$ cat src/rtl/snitch_icache_pkg.sv
// Shared types and default geometry for the instruction-cache miss path.
package snitch_icache_pkg;

   localparam int unsigned DEFAULT_FETCH_AW      = 32;
   localparam int unsigned DEFAULT_LINE_WIDTH    = 128;
   localparam int unsigned DEFAULT_LINE_ALIGN    = 4;
   localparam int unsigned DEFAULT_COUNT_ALIGN   = 6;
   localparam int unsigned DEFAULT_SET_ALIGN     = 1;
   localparam int unsigned DEFAULT_ID_WIDTH      = 4;
   localparam int unsigned DEFAULT_PENDING_COUNT = 2;

   // Line address is the fetch address with the in-line byte offset dropped.
   localparam int unsigned PEND_LINE_WIDTH = DEFAULT_FETCH_AW - DEFAULT_LINE_ALIGN;

   // One outstanding miss: the line it refills, the set chosen as victim at
   // allocation, and the OR of every requester waiting on that line.
   typedef struct packed {
      logic                             valid;
      logic [PEND_LINE_WIDTH-1:0]       line;
      logic [DEFAULT_SET_ALIGN-1:0]     set;
      logic [DEFAULT_ID_WIDTH-1:0]      idmask;
   } pending_t;

endpackage

$ cat src/rtl/snitch_icache_miss_handler_if.sv
// Bus bundle around the miss handler: lookup in, response out, refill
// request/response and lookup write-back. master = miss handler side.
interface snitch_icache_miss_handler_if
   import snitch_icache_pkg::*;
#(
   parameter int unsigned FETCH_AW      = DEFAULT_FETCH_AW,
   parameter int unsigned LINE_WIDTH    = DEFAULT_LINE_WIDTH,
   parameter int unsigned LINE_ALIGN    = DEFAULT_LINE_ALIGN,
   parameter int unsigned COUNT_ALIGN   = DEFAULT_COUNT_ALIGN,
   parameter int unsigned SET_ALIGN     = DEFAULT_SET_ALIGN,
   parameter int unsigned TAG_WIDTH     = FETCH_AW - LINE_ALIGN - COUNT_ALIGN,
   parameter int unsigned ID_WIDTH      = DEFAULT_ID_WIDTH,
   parameter int unsigned PENDING_COUNT = DEFAULT_PENDING_COUNT
);
   localparam int unsigned PID_WIDTH = $clog2(PENDING_COUNT);

   logic                   flush_valid_i;
   logic                   flush_ready_o;

   logic [FETCH_AW-1:0]    in_addr_i;
   logic [ID_WIDTH-1:0]    in_id_i;
   logic [SET_ALIGN-1:0]   in_set_i;
   logic                   in_hit_i;
   logic                   in_error_i;
   logic [LINE_WIDTH-1:0]  in_data_i;
   logic                   in_valid_i;
   logic                   in_ready_o;

   logic [LINE_WIDTH-1:0]  rsp_data_o;
   logic                   rsp_error_o;
   logic [ID_WIDTH-1:0]    rsp_id_o;
   logic                   rsp_valid_o;
   logic                   rsp_ready_i;

   logic [FETCH_AW-1:0]    refill_addr_o;
   logic [PID_WIDTH-1:0]   refill_pid_o;
   logic                   refill_valid_o;
   logic                   refill_ready_i;

   logic [LINE_WIDTH-1:0]  refill_data_i;
   logic                   refill_error_i;
   logic [PID_WIDTH-1:0]   refill_pid_i;
   logic                   refill_valid_i;
   logic                   refill_ready_o;

   logic [COUNT_ALIGN-1:0] write_addr_o;
   logic [SET_ALIGN-1:0]   write_set_o;
   logic [TAG_WIDTH-1:0]   write_tag_o;
   logic [LINE_WIDTH-1:0]  write_data_o;
   logic                   write_error_o;
   logic                   write_valid_o;
   logic                   write_ready_i;

   modport master (
      input  flush_valid_i,
      output flush_ready_o,
      input  in_addr_i, in_id_i, in_set_i, in_hit_i, in_error_i, in_data_i, in_valid_i,
      output in_ready_o,
      output rsp_data_o, rsp_error_o, rsp_id_o, rsp_valid_o,
      input  rsp_ready_i,
      output refill_addr_o, refill_pid_o, refill_valid_o,
      input  refill_ready_i,
      input  refill_data_i, refill_error_i, refill_pid_i, refill_valid_i,
      output refill_ready_o,
      output write_addr_o, write_set_o, write_tag_o, write_data_o, write_error_o, write_valid_o,
      input  write_ready_i
   );

   modport slave (
      output flush_valid_i,
      input  flush_ready_o,
      output in_addr_i, in_id_i, in_set_i, in_hit_i, in_error_i, in_data_i, in_valid_i,
      input  in_ready_o,
      input  rsp_data_o, rsp_error_o, rsp_id_o, rsp_valid_o,
      output rsp_ready_i,
      input  refill_addr_o, refill_pid_o, refill_valid_o,
      output refill_ready_i,
      output refill_data_i, refill_error_i, refill_pid_i, refill_valid_i,
      input  refill_ready_o,
      input  write_addr_o, write_set_o, write_tag_o, write_data_o, write_error_o, write_valid_o,
      output write_ready_i
   );

endinterface

$ cat src/rtl/lzc.sv
// Leading/trailing zero counter. MODE=0 counts trailing zeros (index of the
// lowest set bit), MODE=1 counts leading zeros. cnt_o is 0 when empty_o.
module lzc #(
   parameter  int unsigned WIDTH     = 2,
   parameter  bit          MODE      = 1'b0,
   localparam int unsigned CNT_WIDTH = (WIDTH > 1) ? $clog2(WIDTH) : 1
) (
   input  logic [WIDTH-1:0]     in_i,
   output logic [CNT_WIDTH-1:0] cnt_o,
   output logic                 empty_o
);

   // Priority scan; the last hit in scan order is the one that wins.
   always_comb begin
      cnt_o = '0;
      for (int unsigned i = 0; i < WIDTH; i++) begin
         if (!MODE) begin
            if (in_i[WIDTH-1-i]) cnt_o = CNT_WIDTH'(WIDTH - 1 - i);
         end else begin
            if (in_i[i]) cnt_o = CNT_WIDTH'(WIDTH - 1 - i);
         end
      end
      empty_o = ~|in_i;
   end

endmodule

$ cat src/rtl/snitch_icache_miss_handler.sv
// Miss handler behind the icache lookup: passes hits through, merges misses
// into a small pending table, issues one refill per line and writes the
// returned line back while answering all merged requesters.
module snitch_icache_miss_handler
   import snitch_icache_pkg::*;
#(
   parameter int unsigned FETCH_AW      = DEFAULT_FETCH_AW,
   parameter int unsigned LINE_WIDTH    = DEFAULT_LINE_WIDTH,
   parameter int unsigned LINE_ALIGN    = DEFAULT_LINE_ALIGN,
   parameter int unsigned COUNT_ALIGN   = DEFAULT_COUNT_ALIGN,
   parameter int unsigned SET_ALIGN     = DEFAULT_SET_ALIGN,
   parameter int unsigned TAG_WIDTH     = FETCH_AW - LINE_ALIGN - COUNT_ALIGN,
   parameter int unsigned ID_WIDTH      = DEFAULT_ID_WIDTH,
   parameter int unsigned PENDING_COUNT = DEFAULT_PENDING_COUNT
) (
   input logic                          clk_i,
   input logic                          rst_ni,
   snitch_icache_miss_handler_if.master bus
);

   localparam int unsigned LINE_AW   = FETCH_AW - LINE_ALIGN;
   localparam int unsigned PID_WIDTH = $clog2(PENDING_COUNT);

   pending_t                 pend_q [PENDING_COUNT];
   logic [PENDING_COUNT-1:0] pend_valid;
   logic [SET_ALIGN-1:0]     victim_q;

   logic                     refill_valid_q;
   logic [LINE_AW-1:0]       refill_line_q;
   logic [PID_WIDTH-1:0]     refill_pid_q;

   logic [LINE_AW-1:0]       in_line;
   logic                     match;
   logic [PID_WIDTH-1:0]     match_idx;
   logic [PID_WIDTH-1:0]     free_idx;
   logic                     no_free;
   pending_t                 cpl;

   logic                     complete_en;
   logic                     merge_en;
   logic                     alloc_en;
   logic                     flush_fire;

   logic [LINE_WIDTH-1:0]    rsp_data;
   logic [ID_WIDTH-1:0]      rsp_id;
   logic                     unused_in;

   assign unused_in = ^{bus.in_addr_i[LINE_ALIGN-1:0], bus.in_set_i};

   // Line compare of the incoming address against every live entry.
   always_comb begin
      in_line   = bus.in_addr_i[FETCH_AW-1:LINE_ALIGN];
      match     = 1'b0;
      match_idx = '0;
      for (int unsigned i = 0; i < PENDING_COUNT; i++) begin
         pend_valid[i] = pend_q[i].valid;
         if (pend_q[i].valid && (pend_q[i].line == in_line)) begin
            match     = 1'b1;
            match_idx = PID_WIDTH'(i);
         end
      end
   end

   lzc #(
      .WIDTH (PENDING_COUNT),
      .MODE  (1'b0)
   ) i_free_lzc (
      .in_i    (~pend_valid),
      .cnt_o   (free_idx),
      .empty_o (no_free)
   );

   // Handshake decisions; a returning refill owns the response port outright.
   always_comb begin
      cpl         = pend_q[bus.refill_pid_i];
      complete_en = bus.refill_valid_i && bus.write_ready_i && bus.rsp_ready_i;
      merge_en    = 1'b0;
      alloc_en    = 1'b0;
      bus.in_ready_o = 1'b0;
      if (bus.in_valid_i) begin
         if (bus.in_hit_i) begin
            bus.in_ready_o = !bus.refill_valid_i && bus.rsp_ready_i;
         end else if (match) begin
            // Merging into an entry that is being cleared this edge would lose the ID.
            merge_en       = !(complete_en && (bus.refill_pid_i == match_idx));
            bus.in_ready_o = merge_en;
         end else begin
            alloc_en       = !no_free && !refill_valid_q;
            bus.in_ready_o = alloc_en;
         end
      end
      bus.flush_ready_o = ~|pend_valid && !refill_valid_q;
      flush_fire        = bus.flush_valid_i && bus.flush_ready_o;
   end

   // Response, write-back and refill request drive.
   always_comb begin
      rsp_data        = bus.in_data_i;
      rsp_id          = bus.in_id_i;
      bus.rsp_error_o = bus.in_error_i;
      bus.rsp_valid_o = bus.in_valid_i && bus.in_hit_i;
      if (bus.refill_valid_i) begin
         rsp_data        = bus.refill_data_i;
         rsp_id          = cpl.idmask;
         bus.rsp_error_o = bus.refill_error_i;
         bus.rsp_valid_o = complete_en;
      end
      bus.rsp_data_o     = rsp_data;
      bus.rsp_id_o       = rsp_id;

      bus.refill_ready_o = complete_en;
      bus.write_valid_o  = complete_en;
      bus.write_addr_o   = cpl.line[COUNT_ALIGN-1:0];
      bus.write_tag_o    = TAG_WIDTH'(cpl.line[LINE_AW-1:COUNT_ALIGN]);
      bus.write_set_o    = cpl.set;
      bus.write_data_o   = bus.refill_data_i;
      bus.write_error_o  = bus.refill_error_i;

      bus.refill_valid_o = refill_valid_q;
      bus.refill_addr_o  = {refill_line_q, {LINE_ALIGN{1'b0}}};
      bus.refill_pid_o   = refill_pid_q;
   end

   // Pending table: clear on completion, merge IDs, allocate fresh misses.
   always_ff @(posedge clk_i) begin
      if (!rst_ni) begin
         for (int unsigned i = 0; i < PENDING_COUNT; i++) begin
            pend_q[i] <= '0;
         end
      end else begin
         for (int unsigned i = 0; i < PENDING_COUNT; i++) begin
            if (complete_en && (bus.refill_pid_i == PID_WIDTH'(i))) begin
               pend_q[i].valid <= 1'b0;
            end
            if (merge_en && (match_idx == PID_WIDTH'(i))) begin
               pend_q[i].idmask <= pend_q[i].idmask | bus.in_id_i;
            end
            if (alloc_en && (free_idx == PID_WIDTH'(i))) begin
               pend_q[i] <= '{valid: 1'b1, line: in_line, set: victim_q, idmask: bus.in_id_i};
            end
         end
      end
   end

   // Victim set counter and the outstanding refill request register.
   always_ff @(posedge clk_i) begin
      if (!rst_ni) begin
         victim_q       <= '0;
         refill_valid_q <= 1'b0;
         refill_line_q  <= '0;
         refill_pid_q   <= '0;
      end else begin
         if (flush_fire) begin
            victim_q <= '0;
         end else if (alloc_en) begin
            victim_q <= victim_q + 1'b1;
         end
         if (alloc_en) begin
            refill_valid_q <= 1'b1;
            refill_line_q  <= in_line;
            refill_pid_q   <= free_idx;
         end else if (bus.refill_ready_i) begin
            refill_valid_q <= 1'b0;
         end
      end
   end

   refill_pid_valid_a : assert property (@(posedge clk_i) disable iff (!rst_ni)
      bus.refill_valid_i |-> pend_valid[bus.refill_pid_i]);

endmodule
$ cat src/flat_wrapper.sv
// flat-port wrapper written by rule: the top's interface ports become plain ports
module snitch_icache_miss_handler_flat import snitch_icache_pkg::*;
#(
   parameter int unsigned FETCH_AW      = DEFAULT_FETCH_AW,
   parameter int unsigned LINE_WIDTH    = DEFAULT_LINE_WIDTH,
   parameter int unsigned LINE_ALIGN    = DEFAULT_LINE_ALIGN,
   parameter int unsigned COUNT_ALIGN   = DEFAULT_COUNT_ALIGN,
   parameter int unsigned SET_ALIGN     = DEFAULT_SET_ALIGN,
   parameter int unsigned TAG_WIDTH     = FETCH_AW - LINE_ALIGN - COUNT_ALIGN,
   parameter int unsigned ID_WIDTH      = DEFAULT_ID_WIDTH,
   parameter int unsigned PENDING_COUNT = DEFAULT_PENDING_COUNT
)
  (clk_i, rst_ni, bus_flush_valid_i, bus_flush_ready_o, bus_in_addr_i, bus_in_id_i, bus_in_set_i, bus_in_hit_i, bus_in_error_i, bus_in_data_i, bus_in_valid_i, bus_in_ready_o, bus_rsp_data_o, bus_rsp_error_o, bus_rsp_id_o, bus_rsp_valid_o, bus_rsp_ready_i, bus_refill_addr_o, bus_refill_pid_o, bus_refill_valid_o, bus_refill_ready_i, bus_refill_data_i, bus_refill_error_i, bus_refill_pid_i, bus_refill_valid_i, bus_refill_ready_o, bus_write_addr_o, bus_write_set_o, bus_write_tag_o, bus_write_data_o, bus_write_error_o, bus_write_valid_o, bus_write_ready_i);
  snitch_icache_miss_handler_if #(.FETCH_AW(FETCH_AW), .LINE_WIDTH(LINE_WIDTH), .LINE_ALIGN(LINE_ALIGN), .COUNT_ALIGN(COUNT_ALIGN), .SET_ALIGN(SET_ALIGN), .TAG_WIDTH(TAG_WIDTH), .ID_WIDTH(ID_WIDTH), .PENDING_COUNT(PENDING_COUNT)) bus_i ();
  input logic clk_i;
  input logic rst_ni;
  input wire logic [$bits(bus_i.flush_valid_i)-1:0] bus_flush_valid_i;
  output wire logic [$bits(bus_i.flush_ready_o)-1:0] bus_flush_ready_o;
  input wire logic [$bits(bus_i.in_addr_i)-1:0] bus_in_addr_i;
  input wire logic [$bits(bus_i.in_id_i)-1:0] bus_in_id_i;
  input wire logic [$bits(bus_i.in_set_i)-1:0] bus_in_set_i;
  input wire logic [$bits(bus_i.in_hit_i)-1:0] bus_in_hit_i;
  input wire logic [$bits(bus_i.in_error_i)-1:0] bus_in_error_i;
  input wire logic [$bits(bus_i.in_data_i)-1:0] bus_in_data_i;
  input wire logic [$bits(bus_i.in_valid_i)-1:0] bus_in_valid_i;
  output wire logic [$bits(bus_i.in_ready_o)-1:0] bus_in_ready_o;
  output wire logic [$bits(bus_i.rsp_data_o)-1:0] bus_rsp_data_o;
  output wire logic [$bits(bus_i.rsp_error_o)-1:0] bus_rsp_error_o;
  output wire logic [$bits(bus_i.rsp_id_o)-1:0] bus_rsp_id_o;
  output wire logic [$bits(bus_i.rsp_valid_o)-1:0] bus_rsp_valid_o;
  input wire logic [$bits(bus_i.rsp_ready_i)-1:0] bus_rsp_ready_i;
  output wire logic [$bits(bus_i.refill_addr_o)-1:0] bus_refill_addr_o;
  output wire logic [$bits(bus_i.refill_pid_o)-1:0] bus_refill_pid_o;
  output wire logic [$bits(bus_i.refill_valid_o)-1:0] bus_refill_valid_o;
  input wire logic [$bits(bus_i.refill_ready_i)-1:0] bus_refill_ready_i;
  input wire logic [$bits(bus_i.refill_data_i)-1:0] bus_refill_data_i;
  input wire logic [$bits(bus_i.refill_error_i)-1:0] bus_refill_error_i;
  input wire logic [$bits(bus_i.refill_pid_i)-1:0] bus_refill_pid_i;
  input wire logic [$bits(bus_i.refill_valid_i)-1:0] bus_refill_valid_i;
  output wire logic [$bits(bus_i.refill_ready_o)-1:0] bus_refill_ready_o;
  output wire logic [$bits(bus_i.write_addr_o)-1:0] bus_write_addr_o;
  output wire logic [$bits(bus_i.write_set_o)-1:0] bus_write_set_o;
  output wire logic [$bits(bus_i.write_tag_o)-1:0] bus_write_tag_o;
  output wire logic [$bits(bus_i.write_data_o)-1:0] bus_write_data_o;
  output wire logic [$bits(bus_i.write_error_o)-1:0] bus_write_error_o;
  output wire logic [$bits(bus_i.write_valid_o)-1:0] bus_write_valid_o;
  input wire logic [$bits(bus_i.write_ready_i)-1:0] bus_write_ready_i;
  assign bus_i.flush_valid_i = bus_flush_valid_i;
  assign bus_flush_ready_o = bus_i.flush_ready_o;
  assign bus_i.in_addr_i = bus_in_addr_i;
  assign bus_i.in_id_i = bus_in_id_i;
  assign bus_i.in_set_i = bus_in_set_i;
  assign bus_i.in_hit_i = bus_in_hit_i;
  assign bus_i.in_error_i = bus_in_error_i;
  assign bus_i.in_data_i = bus_in_data_i;
  assign bus_i.in_valid_i = bus_in_valid_i;
  assign bus_in_ready_o = bus_i.in_ready_o;
  assign bus_rsp_data_o = bus_i.rsp_data_o;
  assign bus_rsp_error_o = bus_i.rsp_error_o;
  assign bus_rsp_id_o = bus_i.rsp_id_o;
  assign bus_rsp_valid_o = bus_i.rsp_valid_o;
  assign bus_i.rsp_ready_i = bus_rsp_ready_i;
  assign bus_refill_addr_o = bus_i.refill_addr_o;
  assign bus_refill_pid_o = bus_i.refill_pid_o;
  assign bus_refill_valid_o = bus_i.refill_valid_o;
  assign bus_i.refill_ready_i = bus_refill_ready_i;
  assign bus_i.refill_data_i = bus_refill_data_i;
  assign bus_i.refill_error_i = bus_refill_error_i;
  assign bus_i.refill_pid_i = bus_refill_pid_i;
  assign bus_i.refill_valid_i = bus_refill_valid_i;
  assign bus_refill_ready_o = bus_i.refill_ready_o;
  assign bus_write_addr_o = bus_i.write_addr_o;
  assign bus_write_set_o = bus_i.write_set_o;
  assign bus_write_tag_o = bus_i.write_tag_o;
  assign bus_write_data_o = bus_i.write_data_o;
  assign bus_write_error_o = bus_i.write_error_o;
  assign bus_write_valid_o = bus_i.write_valid_o;
  assign bus_i.write_ready_i = bus_write_ready_i;
  snitch_icache_miss_handler #(.FETCH_AW(FETCH_AW), .LINE_WIDTH(LINE_WIDTH), .LINE_ALIGN(LINE_ALIGN), .COUNT_ALIGN(COUNT_ALIGN), .SET_ALIGN(SET_ALIGN), .TAG_WIDTH(TAG_WIDTH), .ID_WIDTH(ID_WIDTH), .PENDING_COUNT(PENDING_COUNT)) u_core (.clk_i(clk_i), .rst_ni(rst_ni), .bus(bus_i));
endmodule
$ cat config.mk
export PLATFORM = asap7
export DESIGN_NAME = snitch_icache_miss_handler_flat
export DESIGN_NICKNAME = d
export VERILOG_FILES = /design/src/rtl/snitch_icache_pkg.sv /design/src/rtl/snitch_icache_miss_handler_if.sv /design/src/rtl/lzc.sv /design/src/rtl/snitch_icache_miss_handler.sv /design/src/flat_wrapper.sv
export SDC_FILE = /design/constraint.sdc
export NUM_CORES = 1
export LEC_CHECK = 0
export BUFFER_PORTS_ARGS = -buffer_cell BUFx2_ASAP7_75t_R
export CORE_AREA = 0.8 0.8 21.1 21.3
export CORNER = BC
export CTS_BUF_LIST = BUFx8_ASAP7_75t_R
export DETAILED_ROUTE_END_ITERATION = 16
export DIE_AREA = 0 0 21.9 22.1
export PLACE_DENSITY = 0.59
export SLEW_MARGIN = 30
export SYNTH_ARGS = -nofsm -noshare
export SYNTH_HDL_FRONTEND = slang
export SYNTH_SLANG_ARGS = --single-unit
export TNS_END_PERCENT = 100
$ cat constraint.sdc
# times in ps, capacitances in fF
create_clock -name clk_i -period 272 [get_ports clk_i]
set_clock_uncertainty 10 [all_clocks]
set_input_delay 27.2 -clock clk_i [delete_from_list [all_inputs] [get_ports clk_i]]
set_output_delay 27.2 -clock clk_i [all_outputs]
set_load 0.5 [all_outputs]
Word level (Yosys, flattened, before mapping):

Memory sizes are Yosys's and may differ from the RTL's.
Cells that the tools add are included.

* output and inout port bits: 330
* word-level logic and storage cells: 99
* bits in registers: 31
* memories: 1
* input bits: 305
* RAM bits: 68

* multiplexer cells: 49
* add/sub/neg operators: 1
* bitwise gates (word level): 17
* reductions and logical operators: 24
* eq/ne operators: 3

Memory list
* u_core.pend_q: depth 2, width 34, read ports 3, clocked after memory_dff 0, wr ports 2, RTL line snitch_icache_miss_handler.sv:24 `pending_t pend_q [PENDING_COUNT];`

Operator list (number)
* 128-bit two-way mux: 1
* 29-bit two-way mux: 2
* 28-bit equality test: 2
* 1-bit two-way mux: 41
* 4-bit two-way mux: 5
* 1-bit logical AND: 16
* 1-bit bitwise OR: 10
* 4-bit bitwise OR: 2
* 2-bit OR reduction: 3
* 1-bit zero test: 4
* 1-bit NOT: 4
* 2-bit NOT: 1
* 2-bit nonzero test: 1
* 1-bit adder, second input constant: 1
* 1-bit equality test: 1

Depth between registers and ports, before layout:

Gate-level depths: netlist of run 1.
An unclocked memory read counts as a cell.

* depth after elaboration: 16
* mapped depth: 10
* mapped depth without buffers: 7

Hierarchy:

A second synthesis of run 1 with hierarchy kept.

* cell total of the unflattened synthesis: 993
* area, all modules: 109.583 um^2

By module, submodules not included
* snitch_icache_miss_handler: area each 109.292 um^2, cells an instance 990, instances 1
* lzc: area each 0.292 um^2, cells an instance 3, instances 1

Worst setup path before layout of run 1:

Ideal clock, no wire load.

* path type: reg-to-reg
* start point: memory u_core.pend_q[1][30] (netlist bit)
* end point: memory u_core.pend_q[0][7] (netlist bit)
* stages on the path, launching flop included: 10
* period minus slack after synthesis: 281.9 ps
* data arrival time: 256.8 ps
* setup time: 15.1 ps
* setup slack: -9.9 ps
* buffers on the path: 2
* required time: 246.9 ps
* cells stage by stage: DFFHQNx1 XOR2x1 AND4x1 AND5x1 AND5x2 AOI211x1 BUFx6f AOI21x1 BUFx6f AO22x2

RTL lines (RTL line)
* from (decl): snitch_icache_miss_handler.sv:24

==> impl_metrics.env, run 1 <==
export IMPL_cts_reportedPaths_clkPinSlew_ps=16
export IMPL_grt_overflow_total=0
export IMPL_final_common_cell="BUFx2"
export IMPL_slew_viol_final=0
export IMPL_routed_wl_m3_um=2550
export IMPL_grt_max_degree=65
export IMPL_synth_warning_count=1
export IMPL_rows=75
export IMPL_violations="negative setup slack"
export IMPL_rsz0062_at_grt="true"
export IMPL_clock_sinks=99
export IMPL_grt_pass1_wl_um=8420
export IMPL_drt_iter0_markers=241
export IMPL_viasPerCell=7.33
export IMPL_ir_worst_vdd_mv=3.39
export IMPL_io_pins=635
export IMPL_hold_violations=0
export IMPL_n_antenna_cell=0
export IMPL_synth_distinct_cells=38
export IMPL_cts_max_level=3
export IMPL_ys_seq_area_share_pct=24.7
export IMPL_pre_cts_ws_ps=-17.2
export IMPL_synth_cells=1077
export IMPL_period_minus_slack_ps=306
export IMPL_clockBufferDepth=2
export IMPL_cts_tree="done"
export IMPL_syn_to_final_growth_pct=43.1
export IMPL_fin_ws_ps=-34.4
export IMPL_final_cell_mix="640 x BUFx2, 198 x AO21x1, 136 x AND2x2"
export IMPL_cp_end_kind="primary output"
export IMPL_first_pass_iters=4
export IMPL_placed_cell_area_sq_um=160
export IMPL_grt_use_total_pct=15.1
export IMPL_final_net_count=1934
export IMPL_r2r_worst_path_cells=12
export IMPL_die_w_um=21.9
export IMPL_setup_viol=97
export IMPL_fin_area_sq_um=167
export IMPL_drc=0
export IMPL_wl_um=6450
export IMPL_wl_m2_um=2010
export IMPL_grt_pass1_vias=11852
export IMPL_cts_root_buf="BUFx8"
export IMPL_cts_buffers=9
export IMPL_crit_arrival_ps=269
export IMPL_drive_gt1_share_pct=65.4
export IMPL_die_area_sq_um=484
export IMPL_p_leak_uw=0.113
export IMPL_cp_required_ps=235
export IMPL_clkLatencyLatePin_ps=43
export IMPL_place_congestion=0.652
export IMPL_drtAntennaViolNets=0
export IMPL_vias=13071
export IMPL_status="finished with violations"
export IMPL_port_buffers=625
export IMPL_ys_ff_latch=99
export IMPL_cp_start_kind="flip-flop"
export IMPL_relSlewSlack_pct=59.1
export IMPL_tightestPinTransition_ps=131
export IMPL_finalPower_uw=1690
export IMPL_post_route_period_util_pct=113
export IMPL_start_util_pct=28.5
export IMPL_avgSynthCellArea_sq_um=0.109
export IMPL_dp_hpwl_um=5460
export IMPL_die_y_um=22.1
export IMPL_maxCapViolations=0
export IMPL_wl_m4_um=1460
export IMPL_powerDensity_nw_per_um2=10100
export IMPL_wire_per_inst_um=3.62
export IMPL_fin_setup_tns_ps=-1043
export IMPL_worstHoldPathCells=2
export IMPL_critical_path_class="flip-flop to primary output"
export IMPL_path_max_fanout=4
export IMPL_max_freq_mhz=3260
export IMPL_hp_class="primary input to flip-flop"
export IMPL_design_core_area_sq_um=410
export IMPL_netlist_area_sq_um=117
-- worst max-delay path: stages (launching register included) --
cell and delay [ps]:
DFFHQNx1 47, BUFx3 21, OA22x2 17, OA211x2 19, AND5x1 30, AND4x2 31
OR5x1 19, AOI21x1 9, AO21x1 17, BUFx3 15
-- where the power goes --
group	total, uW	switching [uW]	internal, uW
clock	393	213	180
sequential	598	14.9	584
combinational	696	300	396
-- what timing repair did --
action / CTS / global route
pin swaps: 12 / 14
cloned: 9 / 5
setup buffers: 8 / 2
endpoints found under the hold margin: 19 / 1
setup endpoints to repair: 80 / 99
hold buffers: 15 / 1
gates resized for setup: 44 / 19
-- per-layer routing --
layer | track usage [%] | part of all wire (%) | vias to the layer above
M6 | 0 | 0 | 0
M3 | 26.3 | 40 | 1328
M4 | 15.5 | 23 | 369
M2 | 28.1 | 31 | 6774
M1 | - | - | 4600
M5 | 5.41 | 6.8 | 0
M7 | 0 | 0 | -
-- through the flow --
step | hold slack, ps | cells | util (%)
finish | 1.63 | 1784 | 40.8
detailed placement | 29.7 | 1729 | 39.0
floorplan | 19.7 | 1080 | -
global route | 0.0409 | 1784 | 40.8
global placement | 29.6 | 1729 | 39.0
CTS | 0.185 | 1777 | 40.5
-- area by class of cell --
| cell class | instances | area [sq um] |
|---|---|---|
| clock buffers | 10 | 1.75 |
| clock inverters | 6 | 0.496 |
| fillers | 2252 | 243 |
| inverters | 79 | 3.47 |
| multi-input cells | 675 | 68.1 |
| flip-flops and latches | 99 | 28.9 |
| well taps | 150 | 4.37 |
| tie cells | 4 | 0.175 |
| repair buffers | 761 | 60.1 |
-- registers in the layout, indices dropped and copies added, names as in the netlist --
register and cells:
u_core.bus.refill_pid_o 1, u_core.bus.refill_valid_o 1, u_core.victim_q 1, u_core.refill_line_q 28, u_core.pend_q 68
-- cells by family (layout without fill, tap and decap cells) --
logic type / Yosys count / count (layout) / synth area share (%)
xor gates and xnor gates: 30 / 30 / 4.15
and+or+nand+nor: 310 / 310 / 24.2
DFF: 99 / 99 / 24.7
buffers and inverters: 302 / 856 / 17.5
AOI/OAI and AO/OA: 335 / 335 / 29.4
other: 1 / 4 / 0.0374
-- cells in the mapped netlist --
| cell | instances | area share [%] |
|---|---|---|
| BUFx2 | 205 | 13 |
| AO21x1 | 198 | 15 |
| AND2x2 | 137 | 10 |
| DFFHQNx1 | 99 | 25 |
| INVx1 | 79 | 3.0 |
| NAND2x1 | 55 | 4.1 |
| OA211x2 | 38 | 3.8 |
| NOR2x1 | 35 | 2.6 |
| OA21x2 | 34 | 3.0 |
| AND3x1 | 32 | 2.4 |
| AO22x2 | 30 | 3.7 |
| XNOR2x2 | 17 | 2.3 |
| AND4x1 | 11 | 0.96 |
| AND5x1 | 10 | 1.0 |
| AO22x1 | 10 | 1.1 |
| XOR2x2 | 10 | 1.4 |
| BUFx3 | 8 | 0.60 |
| OR2x2 | 8 | 0.60 |
| OR4x1 | 8 | 0.70 |
| OR5x1 | 8 | 0.80 |
| BUFx6f | 7 | 0.87 |
| AO32x1 | 6 | 0.60 |
| OA22x2 | 5 | 0.62 |
| OAI22x1 | 4 | 0.50 |
| AOI21x1 | 3 | 0.30 |
| AOI22x1 | 3 | 0.37 |
| BUFx4f | 3 | 0.30 |
| AOI211x1 | 2 | 0.30 |
| OR3x1 | 2 | 0.15 |
| XOR2x1 | 2 | 0.30 |
| AND5x2 | 1 | 0.25 |
| AO221x1 | 1 | 0.12 |
| AOI221x1 | 1 | 0.17 |
| NAND2x2 | 1 | 0.12 |
| NAND3x1 | 1 | 0.14 |
| NOR3x1 | 1 | 0.14 |
| TIELOx1 | 1 | 0.037 |
| XNOR2x1 | 1 | 0.15 |
-- final timing paths --
path | from | to | slack (ps)
hold reg to reg | u_core.bus.refill_pid_o$_SDFFE_PN0P_ | u_core.bus.refill_pid_o$_SDFFE_PN0P_ | 30
hold / removal | bus_in_addr_i[21] | u_core.refill_line_q[17]$_SDFFE_PN0P_ | 2
setup / recovery | u_core.pend_q[1][14]$_DFFE_PP_ | bus_in_ready_o | -34
setup reg to reg | u_core.pend_q[1][31]$_DFFE_PP_ | u_core.pend_q[1][8]$_DFFE_PP_ | -19
Power figures use the tool's default switching activity.
==> inputs of run 2 (changes only) <==
- ABC_AREA: default -> 1
- CORE_AREA: 0.8 0.8 21.1 21.3 -> 0.8 0.8 21 21.2
- DIE_AREA: 0 0 21.9 22.1 -> 0 0 21.8 22
- PLACE_DENSITY: 0.59 -> 0.67
- SYNTH_HIERARCHICAL: default -> 1
- SYNTH_MINIMUM_KEEP_SIZE: default -> 0
==> impl_metrics.env, run 2 <==
export IMPL_yosys_most_used_dff="DFFHQNx1"
export IMPL_n_antenna_cell=0
export IMPL_path_max_fanout=8
export IMPL_cts_max_level=3
export IMPL_vias=14944
export IMPL_clkLatencyLatePin_ps=45
export IMPL_regMostFlops="u_core/pend_q"
export IMPL_slowest_delay_ps=51
export IMPL_cts_buffers=9
export IMPL_avgSynthCellArea_sq_um=0.104
export IMPL_setup_viol=48
export IMPL_synth_area_leaders="DFFHQNx1 20%, BUFx2 11%, AO21x1 10%"
export IMPL_port_buffers=625
export IMPL_status="finished with violations"
export IMPL_final_common_cell="BUFx2"
export IMPL_ys_seq_area_share_pct=20.0
export IMPL_critical_path_class="flip-flop to flip-flop"
export IMPL_cts_tree="done"
export IMPL_rows=75
export IMPL_final_cells=2134
export IMPL_drt_iter0_markers=231
export IMPL_place_congestion=0.771
export IMPL_design_core_area_sq_um=408
export IMPL_synth_top_area_share_pct=20.0
export IMPL_post_route_period_util_pct=109
export IMPL_first_pass_iters=4
export IMPL_slew_viol_final=0
export IMPL_relSlewSlack_pct=53.3
export IMPL_netlist_area_sq_um=144
export IMPL_violations="negative setup slack"
export IMPL_finalPower_uw=1810
export IMPL_cp_common_cell="NAND2x1"
export IMPL_grt_pass1_wl_um=9410
export IMPL_cp_start_kind="flip-flop"
export IMPL_synth_cells=1393
export IMPL_start_util_pct=35.4
export IMPL_grt_max_degree=67
export IMPL_wl_um=7100
export IMPL_largest_reg_flops=68
export IMPL_cp_required_ps=297
export IMPL_max_freq_mhz=3370
export IMPL_path_buf_inv=3
export IMPL_p_leak_uw=0.131
export IMPL_dp_hpwl_um=6170
export IMPL_synth_distinct_cells=32
export IMPL_powerDensity_nw_per_um2=9150
export IMPL_drtAntennaViolNets=0
export IMPL_async_flop_share_pct=0
export IMPL_path_delay_family="simple AND/OR/NAND/NOR gates"
export IMPL_whs_ps=1.72
export IMPL_hold_violations=0
export IMPL_die_w_um=21.8
export IMPL_clockBufferDepth=2
export IMPL_critPathSlowestCell="DFFHQNx2"
export IMPL_top_regs="u_core/pend_q x68, u_core/refill_line_q x28"
export IMPL_io_pins=635
export IMPL_syn_to_final_growth_pct=36.7
export IMPL_crit_arrival_ps=321
export IMPL_ir_worst_vdd_mv=3.42
export IMPL_synth_top_cell_by_area="DFFHQNx1"
export IMPL_cp_end_kind="flip-flop"
export IMPL_placedCellCount=2085
export IMPL_clock_sinks=99
export IMPL_hp_class="primary input to flip-flop"
export IMPL_ys_ff_latch=99
export IMPL_die_y_um=22
export IMPL_wire_per_inst_um=3.33
export IMPL_period_minus_slack_ps=296
export IMPL_synth_top_cells_by_count="211 x BUFx2, 170 x AO21x1, 169 x NAND2x1, 151 x NOR2x1, 144 x INVx1"
export IMPL_cts_reportedPaths_clkPinSlew_ps=16
export IMPL_die_area_sq_um=480
export IMPL_fillCellCount=2381
export IMPL_pre_cts_ws_ps=-15.7
export IMPL_cp_cell_sequence="NOR2x1, BUFx3, NOR2x2, NAND2x1, NOR3x1, NAND2x1, NOR2x2, BUFx6f, AOI21x1, NAND2x1, NOR3x1, NOR3x2, BUFx6f, OAI21x1"
export IMPL_fin_ws_ps=-24.5
export IMPL_grt_pass1_vias=13529
export IMPL_maxCapViolations=0
export IMPL_fin_setup_tns_ps=-643
export IMPL_grt_use_total_pct=17.0
export IMPL_grt_overflow_total=0
export IMPL_drive_gt1_share_pct=55.1
export IMPL_cts_root_buf="BUFx8"
export IMPL_drc=0
export IMPL_tightestPinTransition_ps=150
export IMPL_final_net_count=2284
export IMPL_viasPerCell=7.00
export IMPL_regToRegSetupSlack_ps=-24
export IMPL_synth_warning_count=34
export IMPL_yosysMostFrequentCell="BUFx2"
export IMPL_final_cell_mix="643 x BUFx2, 170 x AO21x1, 163 x NAND2x1"
export IMPL_rsz0062_at_grt="true"
==> run 2: repair_timing <==
item / CTS / global route
pin swaps: 15 / 6
endpoints found under the hold margin: 23 / 1
resized for setup: 25 / 14
gates cloned: 3 / 1
endpoints found under the setup margin: 32 / 87
setup buffers: 9 / 3
hold buffers: 18 / 1
==> run 2: worst paths after layout <==
check                            startpoint                                  to  cells after the start
max          u_core/pend_q[1][13]$_DFFE_PP_  u_core/pend_q[0][28]$_SDFFCE_PN0P_                     14
max reg2reg  u_core/pend_q[1][13]$_DFFE_PP_  u_core/pend_q[0][28]$_SDFFCE_PN0P_                     14
min                          bus_in_id_i[0]   u_core/pend_q[0][0]$_SDFFCE_PN0P_                      4
min reg2reg   u_core/pend_q[1][4]$_DFFE_PP_       u_core/pend_q[1][4]$_DFFE_PP_                      2
==> run 2: layout make-up <==
class | count | area, sq um | area share (%)
Clock inverter | 7 | 0.744 | 0.377
Sequential cell | 99 | 29.0 | 14.7
Clock buffer | 9 | 1.57 | 0.798
Timing Repair Buffer | 804 | 62.7 | 31.8
Tap cell | 150 | 4.37 | 2.22
Tie cell | 4 | 0.175 | 0.0887
Inverter | 147 | 6.50 | 3.30
Multi-Input combinational cell | 914 | 92.3 | 46.8
==> run 2: kinds of logic after synthesis <==
logic type	after synthesis	synth area share, %
xor gates and xnor gates	39	4.36
AOI/OAI and AO/OA	361	25.7
buffers and inverters	379	16.6
DFF	99	20.0
and+or+nand+nor	514	33.3
other	1	0.0303
==> run 2: per-stage QoR <==
stage	cell area [sq um]	utilization, %
floorplan	145	-
global placement	191	46.8
detailed placement	191	46.8
CTS	196	48.2
global route	197	48.4
finish	197	48.4
==> run 2: worst reg2reg max path: cells and delay by family, from the launching register on <==
| kind | cells | stage delay (ps) |
|---|---|---|
| simple gates | 9 | 140 |
| buf+inv | 3 | 59 |
| flops | 1 | 51 |
| compound gates | 2 | 28 |
==> run 2: routing by layer <==
layer  global-route usage, %  vias to the layer above  wire length, um
M7                         0                        -                0
M6                      1.58                        6               70
M5                      7.57                       14              560
M4                      13.9                      443             1300
M3                      27.8                     1328             2740
M2                      34.6                     7737             2430
M1                         -                     5416                -
==> run 2: power breakdown <==
part	total (uW)	switching, uW	internal, uW
clock network	379	215	164
logic	822	395	427
registers	604	18.7	586
total	1810	629	1180
==> inputs of run 3 (changes only) <==
- ABC_AREA: 1 -> default
- CORE_AREA: 0.8 0.8 21 21.2 -> 0.8 0.8 20.7 20.9
- DIE_AREA: 0 0 21.8 22 -> 0 0 21.5 21.7
- PLACE_DENSITY: 0.67 -> 0.58
==> impl_metrics.env, run 3 <==
export IMPL_port_buffers=625
export IMPL_relSlewSlack_pct=72.5
export IMPL_die_area_sq_um=467
export IMPL_synth_top_area_share_pct=26.3
export IMPL_fin_setup_tns_ps=-1223
export IMPL_maxCapViolations=0
export IMPL_die_y_um=21.7
export IMPL_yosysMostFrequentCell="BUFx2"
export IMPL_die_w_um=21.5
export IMPL_powerDensity_nw_per_um2=10200
export IMPL_synth_area_leaders="DFFHQNx1 26%, BUFx2 13%, AO21x1 11%"
export IMPL_drc=0
export IMPL_clock_sinks=99
export IMPL_synth_cells=993
export IMPL_path_delay_family="simple AND/OR/NAND/NOR gates"
export IMPL_io_pins=635
export IMPL_use_m4_pct=14.1
export IMPL_yosys_most_used_dff="DFFHQNx1"
export IMPL_placed_cell_area_sq_um=155
export IMPL_cts_buffers=9
export IMPL_netlist_area_sq_um=110
export IMPL_tightestPinTransition_ps=88.1
export IMPL_cp_end_kind="primary output"
export IMPL_rows=74
export IMPL_drtAntennaViolNets=0
export IMPL_grt_use_total_pct=14.7
export IMPL_avgSynthCellArea_sq_um=0.110
export IMPL_hp_class="primary input to flip-flop"
export IMPL_worstSetupStartpoint="u_core/pend_q[1][23]$_DFFE_PP_"
export IMPL_cts_root_buf="BUFx8"
export IMPL_async_flop_share_pct=0
export IMPL_wl_um=6100
export IMPL_drive_gt1_share_pct=68.7
export IMPL_grt_pass1_wl_um=7960
export IMPL_dp_hpwl_um=5130
export IMPL_worstReg2RegStart="u_core/pend_q[0][9]$_SDFFCE_PN0P_"
export IMPL_final_common_cell="BUFx2"
export IMPL_period_minus_slack_ps=318
export IMPL_start_util_pct=27.6
export IMPL_n_antenna_cell=0
export IMPL_clkLatencyLatePin_ps=44
export IMPL_critPathSlowestCell="DFFHQNx1"
export IMPL_cp_common_cell="BUFx3"
export IMPL_grt_overflow_total=0
export IMPL_r2r_worst_path_cells=10
export IMPL_top_usage_layer="M2"
export IMPL_max_freq_mhz=3140
export IMPL_fin_ws_ps=-46.2
export IMPL_syn_to_final_growth_pct=47.3
export IMPL_p_leak_uw=0.111
export IMPL_slowest_delay_ps=42
export IMPL_regMostFlops="u_core/pend_q"
export IMPL_vias=12175
export IMPL_design_core_area_sq_um=397
export IMPL_synth_distinct_cells=40
export IMPL_top_regs="u_core/pend_q x68, u_core/refill_line_q x28"
export IMPL_cp_depth=9
export IMPL_largest_reg_flops=68
export IMPL_crit_arrival_ps=281
export IMPL_clockBufferDepth=2
export IMPL_rsz0062_at_grt="true"
export IMPL_setup_viol=96
export IMPL_status="finished with violations"
export IMPL_grt_m3_usage_pct=24.9
export IMPL_fillCellCount=2147
export IMPL_place_congestion=0.698
export IMPL_final_cell_mix="638 x BUFx2, 140 x AO21x1, 130 x AND2x2"
export IMPL_hold_violations=0
export IMPL_cts_tree="done"
export IMPL_synth_warning_count=34
export IMPL_finalPower_uw=1650
export IMPL_regToRegSetupSlack_ps=-22
export IMPL_cp_start_kind="flip-flop"
export IMPL_viasPerCell=7.07
export IMPL_cp_cell_sequence="XNOR2x2, OR4x1, OR5x1, OR3x2, BUFx3, NAND2x2, OA211x2, OA31x2, BUFx3"
export IMPL_r2r_end="u_core/pend_q[0][27]$_SDFFCE_PN0P_"
export IMPL_cts_max_level=3
export IMPL_post_route_period_util_pct=117
export IMPL_first_pass_iters=4
export IMPL_drt_iter0_markers=212
export IMPL_pre_cts_ws_ps=-25.2
export IMPL_cp_required_ps=235
export IMPL_grt_max_degree=42
export IMPL_path_buf_inv=2
export IMPL_synth_top_cells_by_count="189 x BUFx2, 140 x AO21x1, 131 x AND2x2, 99 x DFFHQNx1, 93 x INVx1"
export IMPL_final_net_count=1875
export IMPL_ys_ff_latch=99
export IMPL_cp_endpoint="bus_in_ready_o"
export IMPL_cts_reportedPaths_clkPinSlew_ps=15
export IMPL_critical_path_class="flip-flop to primary output"
export IMPL_synth_top_cell_by_area="DFFHQNx1"
export IMPL_fin_area_sq_um=161
export IMPL_path_max_fanout=4
export IMPL_violations="negative setup slack"
export IMPL_wire_per_inst_um=3.54
export IMPL_ir_worst_vdd_mv=4.07
export IMPL_m2_usage_pct=26.4
export IMPL_grt_pass1_vias=11189
export IMPL_ys_seq_area_share_pct=26.3
export IMPL_slew_viol_final=0
export IMPL_final_util_pct=40.7
## run 3: changes by cell type in the layout (fill, tap and decap cells not counted), sizes merged, moves of 35 or more
cell,delta
OR3,+35
NAND2,-114
NOR2,-147
OA211,+52
BUF,-42
INV,-53
OAI21,-53
## run 3: where the power goes
group / internal, uW / switching [uW]
logic: 384 / 274
clock network: 179 / 211
registers: 587 / 15.5
## run 3: worst min-delay path: cells and delay by family
kind / cells / cell delay (ps)
AOI/OAI and AO/OA: 1 / 14
buffers and inverters: 2 / 24
## run 3: cell type report
| cell class | count | area (sq um) | area share (%) |
|---|---|---|---|
| inverter | 94 | 4.16 | 2.57 |
| clock buffer | 10 | 1.75 | 1.08 |
| multi-input combinational | 601 | 62.0 | 38.4 |
| clock inverter | 6 | 0.496 | 0.307 |
| tap | 148 | 4.32 | 2.67 |
| tie | 4 | 0.175 | 0.108 |
| sequential | 99 | 28.9 | 17.9 |
| timing repair buffer | 761 | 59.7 | 37.0 |
## run 3: cells by family (layout without fill, tap and decap cells)
logic type / after synthesis / count (layout) / synth area share, %
buf+inv: 293 / 871 / 17.3
flops: 99 / 99 / 26.3
other cells: 1 / 4 / 0.0399
xor+xnor: 36 / 36 / 5.30
compound gates: 295 / 295 / 28.7
simple gates: 269 / 270 / 22.3
## run 3: how the worst min path moves through the flow
stage,from,to,slack (ps),cells past startpoint
finish,bus_in_id_i[1],u_core/pend_q[0][1]$_SDFFCE_PN0P_,0.8,3
detailed placement,bus_in_id_i[2],u_core/pend_q[0][2]$_SDFFCE_PN0P_,34,2
global placement,bus_in_id_i[1],u_core/pend_q[1][1]$_DFFE_PP_,34,2
floorplan,bus_in_id_i[0],u_core/pend_q[0][0]$_SDFFCE_PN0P_,20,1
global route,bus_in_id_i[1],u_core/pend_q[0][1]$_SDFFCE_PN0P_,0.1,3
CTS,bus_in_addr_i[22],u_core/pend_q[1][23]$_DFFE_PP_,0.1,2
## run 3: repair_timing
action | 4_1_cts | 5_1_grt
endpoints found under the hold margin | 17 | 0
gates resized for setup | 5 | 30
cloned | 1 | 12
pin swaps | 6 | 31
hold buffers | 13 | 0
endpoints found under the setup margin | 62 | 74
setup buffers | 1 | 9
## run 3: layer usage
layer  share of wire, %  wire length (um)
M7                    0                 0
M6                    0                 0
M5                  8.9               542
M4                   20              1220
M3                   40              2430
M2                   31              1910
## run 3: per-stage QoR
step,std cells,hold slack (ps)
2_1_floorplan,996,19.8
3_3_place_gp,1671,34.3
3_5_place_dp,1671,34.4
4_1_cts,1702,0.143
5_1_grt,1723,0.104
6_report,1723,0.804
